### config.mk
export PLATFORM = ihp-sg13g2
export DESIGN_NAME = and_chain_lane_sched
export DESIGN_NICKNAME = d
export VERILOG_FILES = /design/src/rtl/and_chain_pkg.sv /design/src/rtl/and_chain_lane_ctrl.sv /design/src/rtl/and_chain_lane_sched.sv
export SDC_FILE = /design/constraint.sdc
export NUM_CORES = 1
export LEC_CHECK = 0
export ABC_AREA = 1
export BUFFER_PORTS_ARGS = -buffer_cell sg13g2_buf_4
export CAP_MARGIN = 25
export CELL_PAD_IN_SITES_DETAIL_PLACEMENT = 1
export CELL_PAD_IN_SITES_GLOBAL_PLACEMENT = 1
export CORE_MARGIN = 35
export CORE_UTILIZATION = 45
export DETAILED_ROUTE_END_ITERATION = 8
export PLACE_DENSITY = 0.85
export SYNTH_ARGS = -nofsm -noshare
export SYNTH_HDL_FRONTEND = slang
export SYNTH_HIERARCHICAL = 1
export SYNTH_SLANG_ARGS = --single-unit
### constraint.sdc
create_clock -name clk -period 2.5 [get_ports clk]
set_input_delay 0.125 -clock clk [delete_from_list [all_inputs] [get_ports clk]]
set_output_delay 0.125 -clock clk [all_outputs]
set_load 0.03 [all_outputs]
### src/rtl/and_chain_pkg.sv
// Shared types and the round-robin pick helper for the AndChain lane scheduler.
package and_chain_pkg;

    localparam int AC_MAX_LANES = 8;

    typedef enum logic [1:0] {
        IDLE = 2'd0,
        BUSY = 2'd1,
        DONE = 2'd2
    } lane_state_t;

    typedef logic [2:0] abc_t;
    typedef logic [2:0] def_t;
    typedef logic [2:0] lane_idx_t;

    // Bits of mask above the configured lane count must be 0, so a mod-8 scan
    // visits the live lanes in the same order as a mod-N_LANES scan.
    function automatic lane_idx_t rr_pick(input logic [AC_MAX_LANES-1:0] mask,
                                          input lane_idx_t ptr);
        lane_idx_t idx;
        lane_idx_t pick;
        logic      found;
        pick  = ptr;
        found = 1'b0;
        for (int k = 0; k < AC_MAX_LANES; k++) begin
            idx = ptr + lane_idx_t'(k);
            if (!found && mask[idx]) begin
                pick  = idx;
                found = 1'b1;
            end
        end
        return pick;
    endfunction

endpackage

### src/rtl/and_chain_lane_ctrl.sv
// One scheduled lane: IDLE -> BUSY (drive abc for LAT cycles) -> DONE (hold d/e/f) -> IDLE.
module and_chain_lane_ctrl
    import and_chain_pkg::*;
#(
    parameter int LAT   = 2,
    parameter int TAG_W = 4
) (
    input  logic             clk,
    input  logic             rst,
    input  logic             issue_i,
    input  abc_t             abc_i,
    input  logic [TAG_W-1:0] tag_i,
    input  logic             release_i,
    input  def_t             def_i,
    output lane_state_t      state_o,
    output abc_t             drive_o,
    output logic [TAG_W-1:0] tag_o,
    output def_t             def_o
);

    localparam int              CNT_W    = (LAT > 1) ? $clog2(LAT) : 1;
    localparam logic [CNT_W-1:0] CNT_LAST = CNT_W'(LAT - 1);

    lane_state_t      state_q, state_d;
    logic [CNT_W-1:0] cnt_q, cnt_d;
    abc_t             abc_q, abc_d;
    logic [TAG_W-1:0] tag_q, tag_d;
    def_t             def_q, def_d;

    always_comb begin
        // NOTE: every next-state signal gets a default first so no latch is inferred.
        state_d = state_q;
        cnt_d   = cnt_q;
        abc_d   = abc_q;
        tag_d   = tag_q;
        def_d   = def_q;
        case (state_q)
            IDLE: begin
                if (issue_i) begin
                    state_d = BUSY;
                    cnt_d   = '0;
                    abc_d   = abc_i;
                    tag_d   = tag_i;
                end
            end
            BUSY: begin
                if (cnt_q == CNT_LAST) begin
                    state_d = DONE;
                    def_d   = def_i;
                end else begin
                    cnt_d = cnt_q + CNT_W'(1);
                end
            end
            DONE: begin
                if (release_i) begin
                    state_d = IDLE;
                end
            end
            default: state_d = IDLE;
        endcase
    end

    always_ff @(posedge clk) begin
        // NOTE: non-blocking so every lane register updates from the same pre-edge values.
        if (rst) begin
            state_q <= IDLE;
            cnt_q   <= '0;
            abc_q   <= '0;
            tag_q   <= '0;
            def_q   <= '0;
        end else begin
            state_q <= state_d;
            cnt_q   <= cnt_d;
            abc_q   <= abc_d;
            tag_q   <= tag_d;
            def_q   <= def_d;
        end
    end

    assign state_o = state_q;
    assign drive_o = (state_q == BUSY) ? abc_q : '0;
    assign tag_o   = tag_q;
    assign def_o   = def_q;

endmodule

### src/rtl/and_chain_lane_sched.sv
// Round-robin scheduler sharing N_LANES AndChain lanes among one request stream.
// Optional statistics counters are enabled by defining AND_CHAIN_SCHED_STATS_EN.
module and_chain_lane_sched
    import and_chain_pkg::*;
#(
    parameter int N_LANES = 5,
    parameter int LAT     = 2,
    parameter int TAG_W   = 4
) (
    input  logic               clk,
    input  logic               rst,
    input  logic               in_valid,
    output logic               in_ready,
    input  logic [2:0]         in_abc,
    input  logic [TAG_W-1:0]   in_tag,
    output logic               out_valid,
    input  logic               out_ready,
    output logic [2:0]         out_def,
    output logic [TAG_W-1:0]   out_tag,
    output logic [2:0]         out_lane,
    output logic [N_LANES-1:0] lane_a,
    output logic [N_LANES-1:0] lane_b,
    output logic [N_LANES-1:0] lane_c,
    input  logic [N_LANES-1:0] lane_d,
    input  logic [N_LANES-1:0] lane_e,
    input  logic [N_LANES-1:0] lane_f
`ifdef AND_CHAIN_SCHED_STATS_EN
    ,
    output logic [31:0]        stat_issued,
    output logic [31:0]        stat_stall
`endif
);

    lane_state_t      lane_st  [N_LANES];
    abc_t             lane_drv [N_LANES];
    logic [TAG_W-1:0] lane_tag [N_LANES];
    def_t             lane_def [N_LANES];

    logic [N_LANES-1:0]      lane_issue, lane_rel;
    logic [AC_MAX_LANES-1:0] idle_mask, done_mask;
    lane_idx_t               issue_ptr_q, issue_ptr_d, out_ptr_q, out_ptr_d;
    lane_idx_t               lock_lane_q, lock_lane_d, issue_lane, out_sel;
    logic                    lock_q, lock_d, in_fire, out_fire;

    function automatic lane_idx_t next_idx(input lane_idx_t i);
        return (i == lane_idx_t'(N_LANES - 1)) ? '0 : i + lane_idx_t'(1);
    endfunction

    for (genvar g = 0; g < N_LANES; g++) begin : g_lane
        and_chain_lane_ctrl #(.LAT(LAT), .TAG_W(TAG_W)) u_lane (
            .clk       (clk),
            .rst       (rst),
            .issue_i   (lane_issue[g]),
            .abc_i     (in_abc),
            .tag_i     (in_tag),
            .release_i (lane_rel[g]),
            .def_i     ({lane_d[g], lane_e[g], lane_f[g]}),
            .state_o   (lane_st[g]),
            .drive_o   (lane_drv[g]),
            .tag_o     (lane_tag[g]),
            .def_o     (lane_def[g])
        );
    end

    always_comb begin
        idle_mask = '0;
        done_mask = '0;
        lane_a    = '0;
        lane_b    = '0;
        lane_c    = '0;
        for (int i = 0; i < N_LANES; i++) begin
            idle_mask[i] = (lane_st[i] == IDLE);
            done_mask[i] = (lane_st[i] == DONE);
            lane_a[i]    = lane_drv[i][2];
            lane_b[i]    = lane_drv[i][1];
            lane_c[i]    = lane_drv[i][0];
        end
    end

    // A lane freed by this cycle's result accept is still DONE here, so it cannot be reissued yet.
    assign in_ready   = !rst && (|idle_mask);
    assign out_valid  = |done_mask;
    assign in_fire    = in_valid && in_ready;
    assign out_fire   = out_valid && out_ready;
    assign issue_lane = rr_pick(idle_mask, issue_ptr_q);
    assign out_sel    = lock_q ? lock_lane_q : rr_pick(done_mask, out_ptr_q);

    always_comb begin
        out_def    = '0;
        out_tag    = '0;
        out_lane   = '0;
        lane_issue = '0;
        lane_rel   = '0;
        for (int i = 0; i < N_LANES; i++) begin
            if (out_valid && (out_sel == lane_idx_t'(i))) begin
                out_def  = lane_def[i];
                out_tag  = lane_tag[i];
                out_lane = out_sel;
            end
            lane_issue[i] = in_fire && (issue_lane == lane_idx_t'(i));
            lane_rel[i]   = out_fire && (out_sel == lane_idx_t'(i));
        end
    end

    always_comb begin
        issue_ptr_d = issue_ptr_q;
        out_ptr_d   = out_ptr_q;
        lock_d      = lock_q;
        lock_lane_d = lock_lane_q;
        if (in_fire) begin
            issue_ptr_d = next_idx(issue_lane);
        end
        if (out_fire) begin
            lock_d    = 1'b0;
            out_ptr_d = next_idx(out_sel);
        end else if (out_valid) begin
            lock_d      = 1'b1;
            lock_lane_d = out_sel;
        end
    end

    always_ff @(posedge clk) begin
        if (rst) begin
            issue_ptr_q <= '0;
            out_ptr_q   <= '0;
            lock_q      <= 1'b0;
            lock_lane_q <= '0;
        end else begin
            issue_ptr_q <= issue_ptr_d;
            out_ptr_q   <= out_ptr_d;
            lock_q      <= lock_d;
            lock_lane_q <= lock_lane_d;
        end
    end

`ifdef AND_CHAIN_SCHED_STATS_EN
    logic [31:0] stat_issued_q, stat_stall_q;

    always_ff @(posedge clk) begin
        if (rst) begin
            stat_issued_q <= '0;
            stat_stall_q  <= '0;
        end else begin
            if (in_fire) begin
                stat_issued_q <= stat_issued_q + 32'd1;
            end
            if (in_valid && !in_ready) begin
                stat_stall_q <= stat_stall_q + 32'd1;
            end
        end
    end

    assign stat_issued = stat_issued_q;
    assign stat_stall  = stat_stall_q;
`endif

endmodule
# Word-level counts from Yosys, hierarchy flattened
# Cells that the tools add are included.
# word_totals
out_inout_bits	27
latchBits	0
n_memories	0
reg_bits	75
ramBits	0
romBits	0
# classes
n_reduce_logical	83
multipliers	0
magnitude_cmp	16
eq_ne	33
n_mux	118
bitwise	1
div_mod_pow	0
addsub	21
shifts	0
# op_table
operator	count
two-way mux 3 bit	32
less-than comparator 3 x 4 -> 1 bit, second input constant	16
binary-select mux 1 bit (select 3 bit)	16
two-way mux 1 bit	40
logical AND 1 bit	32
AND reduction 2 bit	16
two-way mux 2 bit	15
!= test 2 x 1 -> 1 bit, second input constant	15
case mux 2 bit (3 select lines)	5
adder 3 bit, second input constant	8
two-way mux 4 bit	5
zero test 1 bit	15
AND reduction 3 bit	5
adder 3 x 1 -> 3 bit, second input constant	4
adder 3 x 2 -> 3 bit, second input constant	4
== test 3 x 2 -> 1 bit, second input constant	4
== test 2 x 1 -> 1 bit, second input constant	5
== test 2 bit, second input constant	5
zero test 2 bit	5
case mux 1 bit (2 select lines)	5
nonzero test 2 bit	5
OR reduction 5 bit	2
== test 3 x 1 -> 1 bit, second input constant	2
== test 3 bit, second input constant	2
4 further kinds	9

# Logic depth before layout (Yosys ltp)
# Gate-level depths: netlist (run 1).
# depth
ltp_word	33
mapped_depth	25
ltp_nobuf	24

# Cells and area by module
# The synthesis (run 1) kept the hierarchy.
# modules_own_cells
module	cells_per_inst	instances	area_each_um2
and_chain_lane_ctrl	88	5	1233.8
and_chain_lane_sched	418	1	3813.6

# Worst setup path after synthesis (run 1)
# No wires, ideal clock.
# synth_timing
path_type	reg2reg
startpoint	register issue_ptr_q[1]
endpoint	register g_lane[1].u_lane.tag_q[0]
stages_incl_launch_ff	23
synth_period_minus_slack_ps	2126
setup_ps	119
path_slack_ps	374
t_arrival_ps	2007
path_cell_list	dfrbpq_1 > buf_2 > nand2_1 > nor2b_1 > mux2_1 > nand2_1 > o21ai_1 > nor2_1 > nand3_1 > nor2b_1 > inv_1 > nor3_1 > nor2_1 > nand2_1 > nand2_1 > a21oi_1 > inv_1 > nor3_1 > buf_2 > nand2_2 > inv_4 > nor2_1 > nor2_2
# synth_via
elab_chain_cells	27
elab_cells_between_ends	54
cone_classes	add/sub: 7; eq/ne: 1; mux: 30; reduce/logical: 16
# synth_lines
element	line	text
start: declaration	and_chain_lane_sched.sv:41	lane_idx_t issue_ptr_q, issue_ptr_d, out_ptr_q, out_ptr_d;
start signal: assignment	and_chain_lane_sched.sv:129	issue_ptr_q <= issue_ptr_d;
branches (longest 23 deep; another with adder 3 x 1 -> 3 bit)	--	
two-way mux 3 bit (*)	and_chain_pkg.sv:27	if (!found && mask[idx]) begin
== test 3 x 1 -> 1 bit (*)	and_chain_lane_sched.sv:100	lane_issue[i] = in_fire && (issue_lane == lane_idx_t'(i));
logical AND 1 bit (*)	and_chain_lane_sched.sv:100	
named net lane_issue[1]	and_chain_lane_sched.sv:39	logic [N_LANES-1:0] lane_issue, lane_rel;
AND reduction 2 bit (no source line) (*)	--	
end signal: assignment	and_chain_lane_ctrl.sv:75	tag_q <= tag_d;
end: declaration	and_chain_lane_ctrl.sv:27	logic [TAG_W-1:0] tag_q, tag_d;
# Mark *: on every way through the listed nets, which the timed path passes. The select of a mux whose other input is x is not followed.
# A chain may end at the register's enable or synchronous reset.

# Final worst setup path (run 1)
# layout_timing
startpoint	register out_ptr_q[0]
endpoint	output port out_def[2]
# layout_via
elab_chain_cells	32
elab_cells_between_ends	67
cone_classes	add/sub: 7; eq/ne: 4; mux: 36; reduce/logical: 20
# layout_lines
element	line	text
start: declaration	and_chain_lane_sched.sv:41	
start signal: assignment	and_chain_lane_sched.sv:130	out_ptr_q <= out_ptr_d;
branches (longest 23 deep; another with adder 3 x 1 -> 3 bit)	--	
two-way mux 3 bit (*)	and_chain_pkg.sv:27	
two-way mux 3 bit (*)	and_chain_lane_sched.sv:86	assign out_sel = lock_q ? lock_lane_q : rr_pick(done_mask, out_ptr_q);
zero test 3 bit	and_chain_lane_sched.sv:95	if (out_valid && (out_sel == lane_idx_t'(i))) begin
logical AND 1 bit	and_chain_lane_sched.sv:95	
two-way mux 3 bit (4 in a row)	and_chain_lane_sched.sv:95	
two-way mux 3 bit (*)	and_chain_lane_sched.sv:95	
end: declaration	and_chain_lane_sched.sv:18	output logic [2:0] out_def,
# Every way passes the cells marked *. The select of a mux whose other input is x is not followed.

==> metrics.yaml, run 1 <==
critPathMaxStageDelay_ns: 0.23
synth_top_cells_by_count: "nand2_1, inv_1, nor2_1"
htreeDepth: 4
min-delay-path-class: "in -> reg"
die_x_um: 219
syn_area_um2: 9980
synthTopCellsByArea: "dfrbpq_1, nand2_1, nand3_1, inv_1, nor2_1"
track_usage_pct: 7.11
synthCells: 858
yosysMostFrequentCell: "nand2_1"
yosysWarnings: 8
drt_wl_total_um: 26600
ys_ff_latch: 75
wl_metal2_um: 15400
reg2reg_from: "out_ptr_q[0]$_SDFFE_PP0P_"
dp.final_hpwl_um: 20100
fin_setup_tns_ns: -1.35
synth_area_leader_cell: "dfrbpq_1"
violations: "max-fanout violations, negative setup slack"
cts_buffers: 17
io_pins: 53
clockBufferDepth: 2
slowest_stage: "dfrbpq_2"
nNetsFinal: 1117
power_leakage_uw: 0.460
clock_sinks: 75
path_class: "reg -> out"
arrival_ns: 2.59
avgRoutedWirePerCell_um: 24.3
insertion_delay_ns: 0.30
seqCellArea_um2: 3680
root_buffer: "buf_8"
whs_ns: 0.0552
cts_tree: "built"
hold_violations: 0
grt_pass1_vias: 5950
dp.cells: 1030
critical_path.startpoint: "out_ptr_q[0]$_SDFFE_PP0P_"
std_cell_rows: 38
port_buffers: 52
path_cells: "xnor2_1 > inv_2 > buf_1 > buf_1 > nand2_2 > nand2_2 > a22oi_1 > buf_1 > nand3_1 > buf_2 > inv_2 > a21oi_1 > nand2_2 > nand2_2 > nand3_1 > buf_4 > nor2_2 > buf_8 > buf_8 > nand2_1 > nor2b_1 > nand2_1 > buf_4"
hp-start: "lane_e[3]"
drive_gt1_share_pct: 21.7
crit_top_cell: "nand2_2"
tightest_slew_ns: 0.269
grt_max_degree: 17
end_kind: "output port"
dr_wl_metal3_um: 10000
setup_violations: 8
drtIter0Drc: 340
synth-seq-area-share_pct: 36.8
antenna_found_initial: 0
vias: 6004
multiInputGateArea_um2: 5390
peakVddDrop_uv: 6700
max_freq_mhz: 369
fillCellCount: 1613
metal4RoutedLength_um: 1090
layout.cells.non_filler: 1094
status: "complete, but fails checks"
setup_ws_ns: -0.212
grt.overflow.total: 0
drtPass1Iterations: 5
grt_setup_unrepaired: "true"
drv_cap: 0
synth_flop_cell: "dfrbpq_1"
ys_types: 28
relSlewSlack_pct: 89.3
fin_crit_ns: 2.71
grt_pass1_wl_um: 39800
place_congestion: 0.485
cp_max_fo: 6
die_h_um: 219
core_um2: 21400
required_ns: 2.38
drc: 0
areaGrowthSynthToFinish_pct: 31.4
start_util_pct: 46.7
finalMaxSlewViolations: 0
viasPerCell: 5.49
nWellTaps: 0
dieArea_um2: 47900
startpoint_type: "register"
drv_fanout: 1
cts_hold_buf: 0
finalClockSkew_ns: 0.00350
power_density_nw_per_um2: 275
synth_top_area_share_pct: 36.8
syn_avg_cell_area_um2: 11.6
drtAntennaViolNets: 0
path_clk_slew_ns: 0.03
diodes: 0
timing.final.crit_share_pct: 108
[layout by cell type (no fill, tap or decap), types with 6 or more instances in the layout]
master	netlist	final
nand2_1	188	156
buf_16	0	16
buf_8	1	13
nor2b_1	42	34
buf_4	2	53
nand2_2	14	46
nand2b_1	8	8
buf_2	10	15
nor2_2	44	54
nor4_1	10	9
nand3_1	94	94
nor2b_2	0	8
tiehi	6	75
inv_1	145	145
buf_1	4	82
o21ai_1	21	21
nor3_1	17	15
a21oi_1	44	40
nor2_1	96	86
a22oi_1	6	6
dfrbpq_1	75	71
inv_2	3	7
xnor2_1	6	6
inv_4	11	12
[final timing paths]
check / endpoint / slack [ns] / cells after the start
min: g_lane[3].u_lane/def_o[1]$_SDFFE_PP0P_ / 0.06 / 4
min reg2reg: g_lane[4].u_lane/cnt_q$_SDFFE_PP0P_ / 0.32 / 2
max: out_def[2] / -0.21 / 23
max reg2reg: g_lane[0].u_lane/state_o[1]$_SDFFE_PP0P_ / 0.09 / 21
[kinds of logic after synthesis]
logic type	count (synthesis)	synth area share [%]
mux	2	0.364
compound gates	71	6.56
buf+inv	176	11.1
simple gates	520	43.6
flops	75	36.8
other cells	6	0.436
xor+xnor	8	1.16
[per-layer routing]
metal	global-route usage [%]	vias to the layer above	part of all wire [%]
Metal5	0	-	0.053
Metal4	0.00896	2	4.1
Metal3	9.77	167	38
Metal2	19.7	2723	58
Metal1	-	3112	-
[worst max-delay path: cells and delay by family (launching register included)]
kind,cells,cell delay [ns]
xor+xnor,1,0.20
flops,1,0.23
compound gates,2,0.22
simple gates,10,0.72
buf+inv,10,0.91
[power by group]
group / total (uW) / switching, uW / internal, uW
Clock: 1370 / 407 / 962
Combinational: 476 / 293 / 183
Sequential: 1760 / 32.6 / 1720
[sequential cells by signal, indices dropped and copies added (netlist names)]
signal	flops
out_ptr_q	3
g_lane.u_lane/abc_q	15
g_lane.u_lane/def_o	15
g_lane.u_lane/state_o	10
lock_lane_q	3
lock_q	1
issue_ptr_q	3
g_lane.u_lane/cnt_q	5
g_lane.u_lane/tag_o	20
[repair_timing]
item,in CTS,in global routing
pin swaps,21,24
setup buffers,25,19
gates resized for setup,46,45
endpoints found under the setup margin,32,42
[per-stage QoR]
stage | total power, uW | worst slack (ns) | instance area (um^2) | util [%]
after global placement | 2180 | 0.0117 | 11600 | 54.3
after global routing | 3720 | -0.389 | 13100 | 61.4
final | 3600 | -0.212 | 13100 | 61.4
after detailed placement | 2190 | -0.0681 | 11600 | 54.3
after CTS | 3590 | -0.0289 | 12800 | 59.8
after floorplan | 2050 | 0.374 | 10500 | -
[cell type report]
type                            instances  area share [%]
Tie cell                               75            4.15
Timing Repair Buffer                  162            13.6
Multi-Input combinational cell        601            41.1
Sequential cell                        75            28.1
Clock buffer                           17            5.71
Clock inverter                          5           0.207
Inverter                              159            7.19
(Power assumes the default switching activity.)
==> inputs of run 2 (changes only) <==
--- a/config.mk
+++ b/config.mk
@@ -5,7 +5,6 @@
 export SDC_FILE = /design/constraint.sdc
 export NUM_CORES = 1
 export LEC_CHECK = 0
-export ABC_AREA = 1
 export BUFFER_PORTS_ARGS = -buffer_cell sg13g2_buf_4
 export CAP_MARGIN = 25
 export CELL_PAD_IN_SITES_DETAIL_PLACEMENT = 1
@@ -13,7 +12,7 @@
 export CORE_MARGIN = 35
 export CORE_UTILIZATION = 45
 export DETAILED_ROUTE_END_ITERATION = 8
-export PLACE_DENSITY = 0.85
+export PLACE_DENSITY = 0.82
 export SYNTH_ARGS = -nofsm -noshare
 export SYNTH_HDL_FRONTEND = slang
 export SYNTH_HIERARCHICAL = 1
==> metrics.yaml, run 2 <==
power.net_switching_uw: 1110  # +51%
power_frac_comb_pct: 24.9  # +12 points
peakVddDrop_uv: 11600  # +73%
root_buffer: "buf_8"
path_clk_slew_ns: 0.03  # about the same
yosysMostFrequentCell: "nor2b_1"
areaGrowthSynthToFinish_pct: 30.9
setup_violations: 22  # +14
synth_top_cells_by_count: "nor2b_1, dfrbpq_1, a21oi_1"
largest_reg_flops: 20  # unchanged
nWellTaps: 0  # unchanged
ys_ff_latch: 75  # unchanged
antenna_found_initial: 0  # unchanged
cp_max_fo: 7  # +1
finalClockSkew_ns: 0.00523  # +0.00173 ns
r2r_cells: 14  # -33%
min_to: "g_lane[2].u_lane/def_o[0]$_SDFFE_PP0P_"
drt_wl_total_um: 33100  # +25%
dieArea_um2: 49900  # +4.2%
synth_flop_cell: "dfrbpq_1"
wl_metal2_um: 17900  # +16%
grt_max_degree: 17  # unchanged
fin_setup_tns_ns: -1.97  # -0.618 ns
critical_path.startpoint: "out_ptr_q[1]$_SDFFE_PP0P_"
violations: "max-fanout violations, negative setup slack"
end_kind: "output port"
synth_compound_gate_area_share_pct: 13.7  # +7.2 points
whs_ns: 0.0269  # -0.0283 ns
std_cell_rows: 39  # +2.6%
fin_crit_ns: 2.71  # -0.00660 ns
finalMaxSlewViolations: 0  # unchanged
fillCellCount: 1576  # -2.3%
cts_buffers: 17  # unchanged
drv_fanout: 1  # unchanged
start_util_pct: 47.0  # +0.26 points
tightest_slew_ns: 0.371  # +0.102 ns
core_um2: 22600  # +5.6%
viasPerCell: 6.74  # +23%
synthCells: 744  # -13%
post-place-ws_ns: -0.207  # -0.139 ns
drtAntennaViolNets: 0  # unchanged
max_freq_mhz: 370  # +0.24%
grt.overflow.total: 0  # unchanged
status: "complete, but fails checks"
dr_wl_metal3_um: 12100  # +21%
htreeDepth: 4  # unchanged
clock_sinks: 75  # unchanged
diodes: 0  # unchanged
die_h_um: 223  # +2.1%
arrival_ns: 2.58  # about the same
startpoint_type: "register"
track_usage_pct: 7.24  # +0.13 points
drive_gt1_share_pct: 18.1  # -3.5 points
timing.final.crit_share_pct: 108  # -0.26 points
hp-start: "lane_f[2]"
synth_area_leader_cell: "dfrbpq_1"
synth_top_area_share_pct: 34.7  # -2.1 points
die_x_um: 223  # +2.1%
nNetsFinal: 1027  # -8.1%
r2r-end: "g_lane[0].u_lane/tag_o[0]$_SDFFE_PP0P_"
power_density_nw_per_um2: 312  # +14%
drtIter0Drc: 581  # +71%
ff2ff_setup_slack_ns: -0.07  # -0.16 ns
grt_setup_unrepaired: "true"
yosysWarnings: 8  # unchanged
syn_area_um2: 10600  # +6.2%
port_buffers: 52  # unchanged
path_class: "reg -> out"
synthTopCellsByArea: "dfrbpq_1, mux2_1, nor2b_1, a21oi_1, nor2_1"
reg2reg_from: "g_lane[3].u_lane/state_o[1]$_SDFFE_PP0P_"
drtPass1Iterations: 5  # unchanged
synth_comb_area_leader: "simple AND/OR/NAND/NOR gates"
power_leakage_uw: 0.520  # +13%
p_int_uw: 3220  # +12%
synth_mux_area_share_pct: 10.3  # +10 points
hold_depth: 3  # -1
place_congestion: 0.512  # +5.5%
crit_top_cell: "nand4_1"
p_seq_share_pct: 43.0  # -5.8 points
dp.final_hpwl_um: 21300  # +6.2%
drc: 0  # unchanged
path_cells: "buf_8 > nor2b_2 > a22oi_1 > nand4_1 > and2_2 > nand4_1 > nand4_1 > nor3_2 > nand2_2 > buf_1 > nor3_2 > or4_1 > buf_4"
yosys.area_share.simple_pct: 33.3  # -10 points
cts_tree: "built"
final_common_cell: "buf_1"
metal4RoutedLength_um: 3060  # +180%
synth-seq-area-share_pct: 34.7  # -2.1 points
min-delay-path-class: "in -> reg"
setup_ws_ns: -0.205  # +0.00660 ns
slowest_stage: "nand4_1"
grt_pass1_wl_um: 43100  # +8.3%
drv_cap: 0  # unchanged
hold_violations: 0  # unchanged
avgRoutedWirePerCell_um: 33.0  # +36%
required_ns: 2.38  # about the same
relSlewSlack_pct: 85.2  # -4.1 points
clockBufferDepth: 2  # unchanged
critPathMaxStageDelay_ns: 0.28  # +0.05 ns
synthXorXnorAreaFrac_pct: 0.548  # -0.62 points
clkPwrFrac_pct: 32.1  # -5.9 points
ys_types: 40  # +43%
io_pins: 53  # unchanged
insertion_delay_ns: 0.30  # about the same
syn_avg_cell_area_um2: 14.2  # +22%
switching_share_pct: 25.6  # +5.2 points
grt_pass1_vias: 6176  # +3.8%
layout_common_cells: "buf_1, nor2b_1, tiehi"
vias: 6767  # +13%
run 2: worst max path at each step:
stage | endpoint | slack, ns | cells past startpoint
3_3_place_gp | out_tag[2] | 0.009 | 12
6_report | out_def[1] | -0.21 | 13
4_1_cts | out_def[2] | 0.003 | 13
2_1_floorplan | g_lane[4].u_lane/state_o[1]$_SDFFE_PP0P_ | 0.27 | 16
5_1_grt | out_tag[2] | -0.35 | 15
3_5_place_dp | out_tag[0] | -0.21 | 12
run 2: cells by family (layout without fill, tap and decap cells):
logic type / Yosys count / after routing
AND/OR/NAND/NOR: 378 / 378
AO/OA/AOI/OAI: 141 / 141
buffers and inverters: 83 / 274
flip-flops: 75 / 75
multiplexers: 57 / 57
other: 6 / 75
XOR/XNOR: 4 / 4
run 2: worst max-delay path: cells and delay by family (launching register included):
family	cells	cell delay (ns)
buffers and inverters	3	0.34
flip-flops	1	0.24
AND/OR/NAND/NOR	9	1.53
AO/OA/AOI/OAI	1	0.16
run 2: area by class of cell:
| type | instances | area (um^2) | area share [%] |
|---|---|---|---|
| Clock buffer | 17 | 749 | 5.40 |
| Clock inverter | 5 | 27.2 | 0.196 |
| Inverter | 33 | 201 | 1.45 |
| Multi-Input combinational cell | 580 | 6250 | 45.0 |
| Sequential cell | 75 | 3700 | 26.7 |
| Tie cell | 75 | 544 | 3.92 |
| Timing Repair Buffer | 219 | 2400 | 17.3 |
run 2: per-layer routing:
metal / GRT usage, % / part of all wire, % / vias up
Metal5: 0 / 0.12 / -
Metal4: 0.406 / 9.2 / 6
Metal3: 9.94 / 37 / 415
Metal2: 19.7 / 54 / 3251
Metal1: - / - / 3095
run 2: power by group through the flow:
stage / registers (uW) / logic [uW] / clock network (uW)
after floorplan: 1840 / 688 / 0
after global placement: 1860 / 867 / 0
after detailed placement: 1860 / 905 / 0
after CTS: 1850 / 958 / 1400
after global routing: 1870 / 1150 / 1450
final: 1860 / 1080 / 1390
run 2: timing repair:
item	CTS	global route
resized for setup	24	60
endpoints found under the setup margin	31	50
setup buffers	39	50
hold buffers	4	3
pin swaps	18	27
gates cloned	0	0
endpoints found under the hold margin	4	3
run 2: per-stage QoR:
step / power, uW / utilization [%] / std cells / area [um^2]
floorplan: 2530 / - / 813 / 11100
global placement: 2730 / 52.5 / 889 / 11800
detailed placement: 2770 / 52.5 / 889 / 11800
CTS: 4210 / 58.1 / 953 / 13100
global route: 4470 / 61.5 / 1004 / 13900
finish: 4330 / 61.5 / 1004 / 13900
==> inputs of run 3 (changes only) <==
--- a/config.mk
+++ b/config.mk
@@ -10,9 +10,10 @@
 export CELL_PAD_IN_SITES_DETAIL_PLACEMENT = 1
 export CELL_PAD_IN_SITES_GLOBAL_PLACEMENT = 1
 export CORE_MARGIN = 35
-export CORE_UTILIZATION = 45
+export CORE_UTILIZATION = 48
 export DETAILED_ROUTE_END_ITERATION = 8
-export PLACE_DENSITY = 0.82
+export GPL_ROUTABILITY_DRIVEN = 0
+export PLACE_DENSITY = 0.83
 export SYNTH_ARGS = -nofsm -noshare
 export SYNTH_HDL_FRONTEND = slang
 export SYNTH_HIERARCHICAL = 1
==> metrics.yaml, run 3 (synthesis gave the netlist of run 2 again) <==
status: "complete, but fails checks"
violations: "max-fanout violations, negative setup slack"
final_common_cell: "buf_1"
drt_wl_total_um: 32100  # -3.1%
cp_max_fo: 7  # unchanged
grt_setup_unrepaired: "true"
finalMaxSlewViolations: 0  # unchanged
largest_reg_flops: 20  # unchanged
layout.cells.non_filler: 999  # -0.50%
critPathMaxStageDelay_ns: 0.24  # -0.04 ns
fin_crit_ns: 2.75  # +0.0447 ns
arrival_ns: 2.62  # +0.04 ns
seqCellArea_um2: 3700  # about the same
post-route-cell-area_um2: 13800  # -0.25%
metal4RoutedLength_um: 2640  # -14%
avgRoutedWirePerCell_um: 32.1  # -2.6%
peakVddDrop_uv: 5440  # -53%
drc: 0  # unchanged
layout_common_cells: "buf_1, nor2b_1, tiehi"
die_h_um: 219  # -2.2%
core_um2: 21300  # -5.6%
start_util_pct: 49.8  # +2.8 points
drive_gt1_share_pct: 19.3  # +1.2 points
antenna_found_initial: 0  # unchanged
path_delay_family: "simple AND/OR/NAND/NOR gates"
io_pins: 53  # unchanged
nNetsFinal: 1022  # -0.49%
cts_buffers: 17  # unchanged
drtIter0Drc: 559  # -3.8%
port_buffers: 52  # unchanged
htreeDepth: 4  # unchanged
dieArea_um2: 47800  # -4.3%
dr_wl_metal3_um: 11400  # -6.2%
drtPass1Iterations: 5  # unchanged
std_cell_rows: 38  # -2.6%
cts_tree: "built"
path_cells: "nand2b_1 > mux4_1 > buf_1 > buf_1 > nand3_1 > a21o_2 > nor3_1 > nor2_1 > a221oi_1 > nor2b_2 > buf_8 > and3_1 > or4_1 > buf_4"
relSlewSlack_pct: 88.0  # +2.8 points
min-delay-path-class: "in -> reg"
setup_violations: 20  # -9.1%
clock_sinks: 75  # unchanged
power_density_nw_per_um2: 314  # +0.63%
grt_pass1_wl_um: 42900  # -0.42%
insertion_delay_ns: 0.30  # about the same
tightest_slew_ns: 0.301  # -0.0695 ns
hold_violations: 0  # unchanged
multiInputGateArea_um2: 6280  # +0.49%
track_usage_pct: 7.60  # +0.36 points
grt_pass1_vias: 6146  # -0.49%
setup_ws_ns: -0.250  # -0.0447 ns
die_x_um: 219  # -2.2%
drv_fanout: 1  # unchanged
dp.cells: 892  # +0.34%
dp.final_hpwl_um: 20900  # -2.1%
wl_metal2_um: 18100  # +0.95%
drtAntennaViolNets: 0  # unchanged
path_clk_slew_ns: 0.03  # about the same
crit_top_cell: "buf_1"
post-place-ws_ns: -0.111  # +0.0961 ns
grt_max_degree: 17  # unchanged
fillCellCount: 1474  # -6.5%
power_uw: 4340  # +0.38%
path_class: "reg -> out"
vias: 6633  # -2.0%
required_ns: 2.38  # about the same
nWellTaps: 0  # unchanged
timing.final.crit_share_pct: 110  # +1.8 points
max_freq_mhz: 364  # -1.6%
clockBufferDepth: 2  # unchanged
slowest_stage: "dfrbpq_2"
areaGrowthSynthToFinish_pct: 30.5
viasPerCell: 6.64  # -1.5%
grt.overflow.total: 0  # unchanged
crit_buf_inv: 4  # +1
drv_cap: 0  # unchanged
finalClockSkew_ns: 0.00785  # +0.00262 ns
whs_ns: 0.0170  # -0.00990 ns
placed_area_um2: 11900  # +0.20%
diodes: 0  # unchanged
end_kind: "output port"
root_buffer: "buf_8"
startpoint_type: "register"
power_leakage_uw: 0.442  # -15%
[run 3: cell count changes in the layout (fill, tap and decap cells not counted), sizes merged]
cell and delta:
buf -1, dlygate4sd3 -4
[run 3: worst paths after layout]
path,from,end,slack [ns],cells past startpoint
max reg2reg,g_lane[3].u_lane/state_o[0]$_SDFFE_PP0P_,g_lane[4].u_lane/state_o[1]$_SDFFE_PP0P_,-0.10,17
max,g_lane[3].u_lane/state_o[0]$_SDFFE_PP0P_,out_def[1],-0.25,14
min,lane_d[1],g_lane[1].u_lane/def_o[2]$_SDFFE_PP0P_,0.02,3
min reg2reg,g_lane[0].u_lane/def_o[1]$_SDFFE_PP0P_,g_lane[0].u_lane/def_o[1]$_SDFFE_PP0P_,0.31,2
[run 3: through the flow]
step / setup TNS, ns / utilization (%)
detailed placement: -0.332 / 55.7
CTS: -0.0310 / 62.2
global placement: -0.0449 / 55.7
global route: -6.27 / 65.0
floorplan: 0 / -
finish: -2.46 / 65.0
[run 3: final cells by class]
cell class	count	area share (%)
Sequential cell	75	26.7
Multi-Input combinational cell	580	45.4
Clock inverter	5	0.197
Clock buffer	17	5.41
Tie cell	75	3.93
Timing Repair Buffer	214	17.0
Inverter	33	1.38
[run 3: report_power, final]
group / switching [uW] / internal (uW)
clock: 414 / 962
sequential: 73.7 / 1780
combinational: 610 / 497
[run 3: timing repair]
action                                 CTS  global route
endpoints found under the hold margin    2             1
setup buffers                           46            38
setup endpoints to repair               22            48
hold buffers                             2             1
resized for setup                       40            46
pin swaps                               18            24
[run 3: worst reg2reg max path: stages, from the launching register on]
cell and delay (ns):
dfrbpq_2 0.24, nand2b_1 0.14, mux4_1 0.24, buf_1 0.11, buf_1 0.07, nand3_1 0.09, a21o_2 0.21, nor3_1 0.20
nor2_1 0.15, a221oi_1 0.21, nor2b_2 0.20, buf_2 0.11, and2_2 0.13, buf_1 0.08, and2_1 0.09, nand2b_1 0.07
o21ai_1 0.05, nor2b_1 0.07
[run 3: metal layers]
metal	share of wire (%)	GRT usage, %	vias to the layer above
Metal1	-	-	3076
Metal2	56	21.3	3187
Metal3	36	10.1	368
Metal4	8.2	0.224	2
Metal5	0.0093	0	-
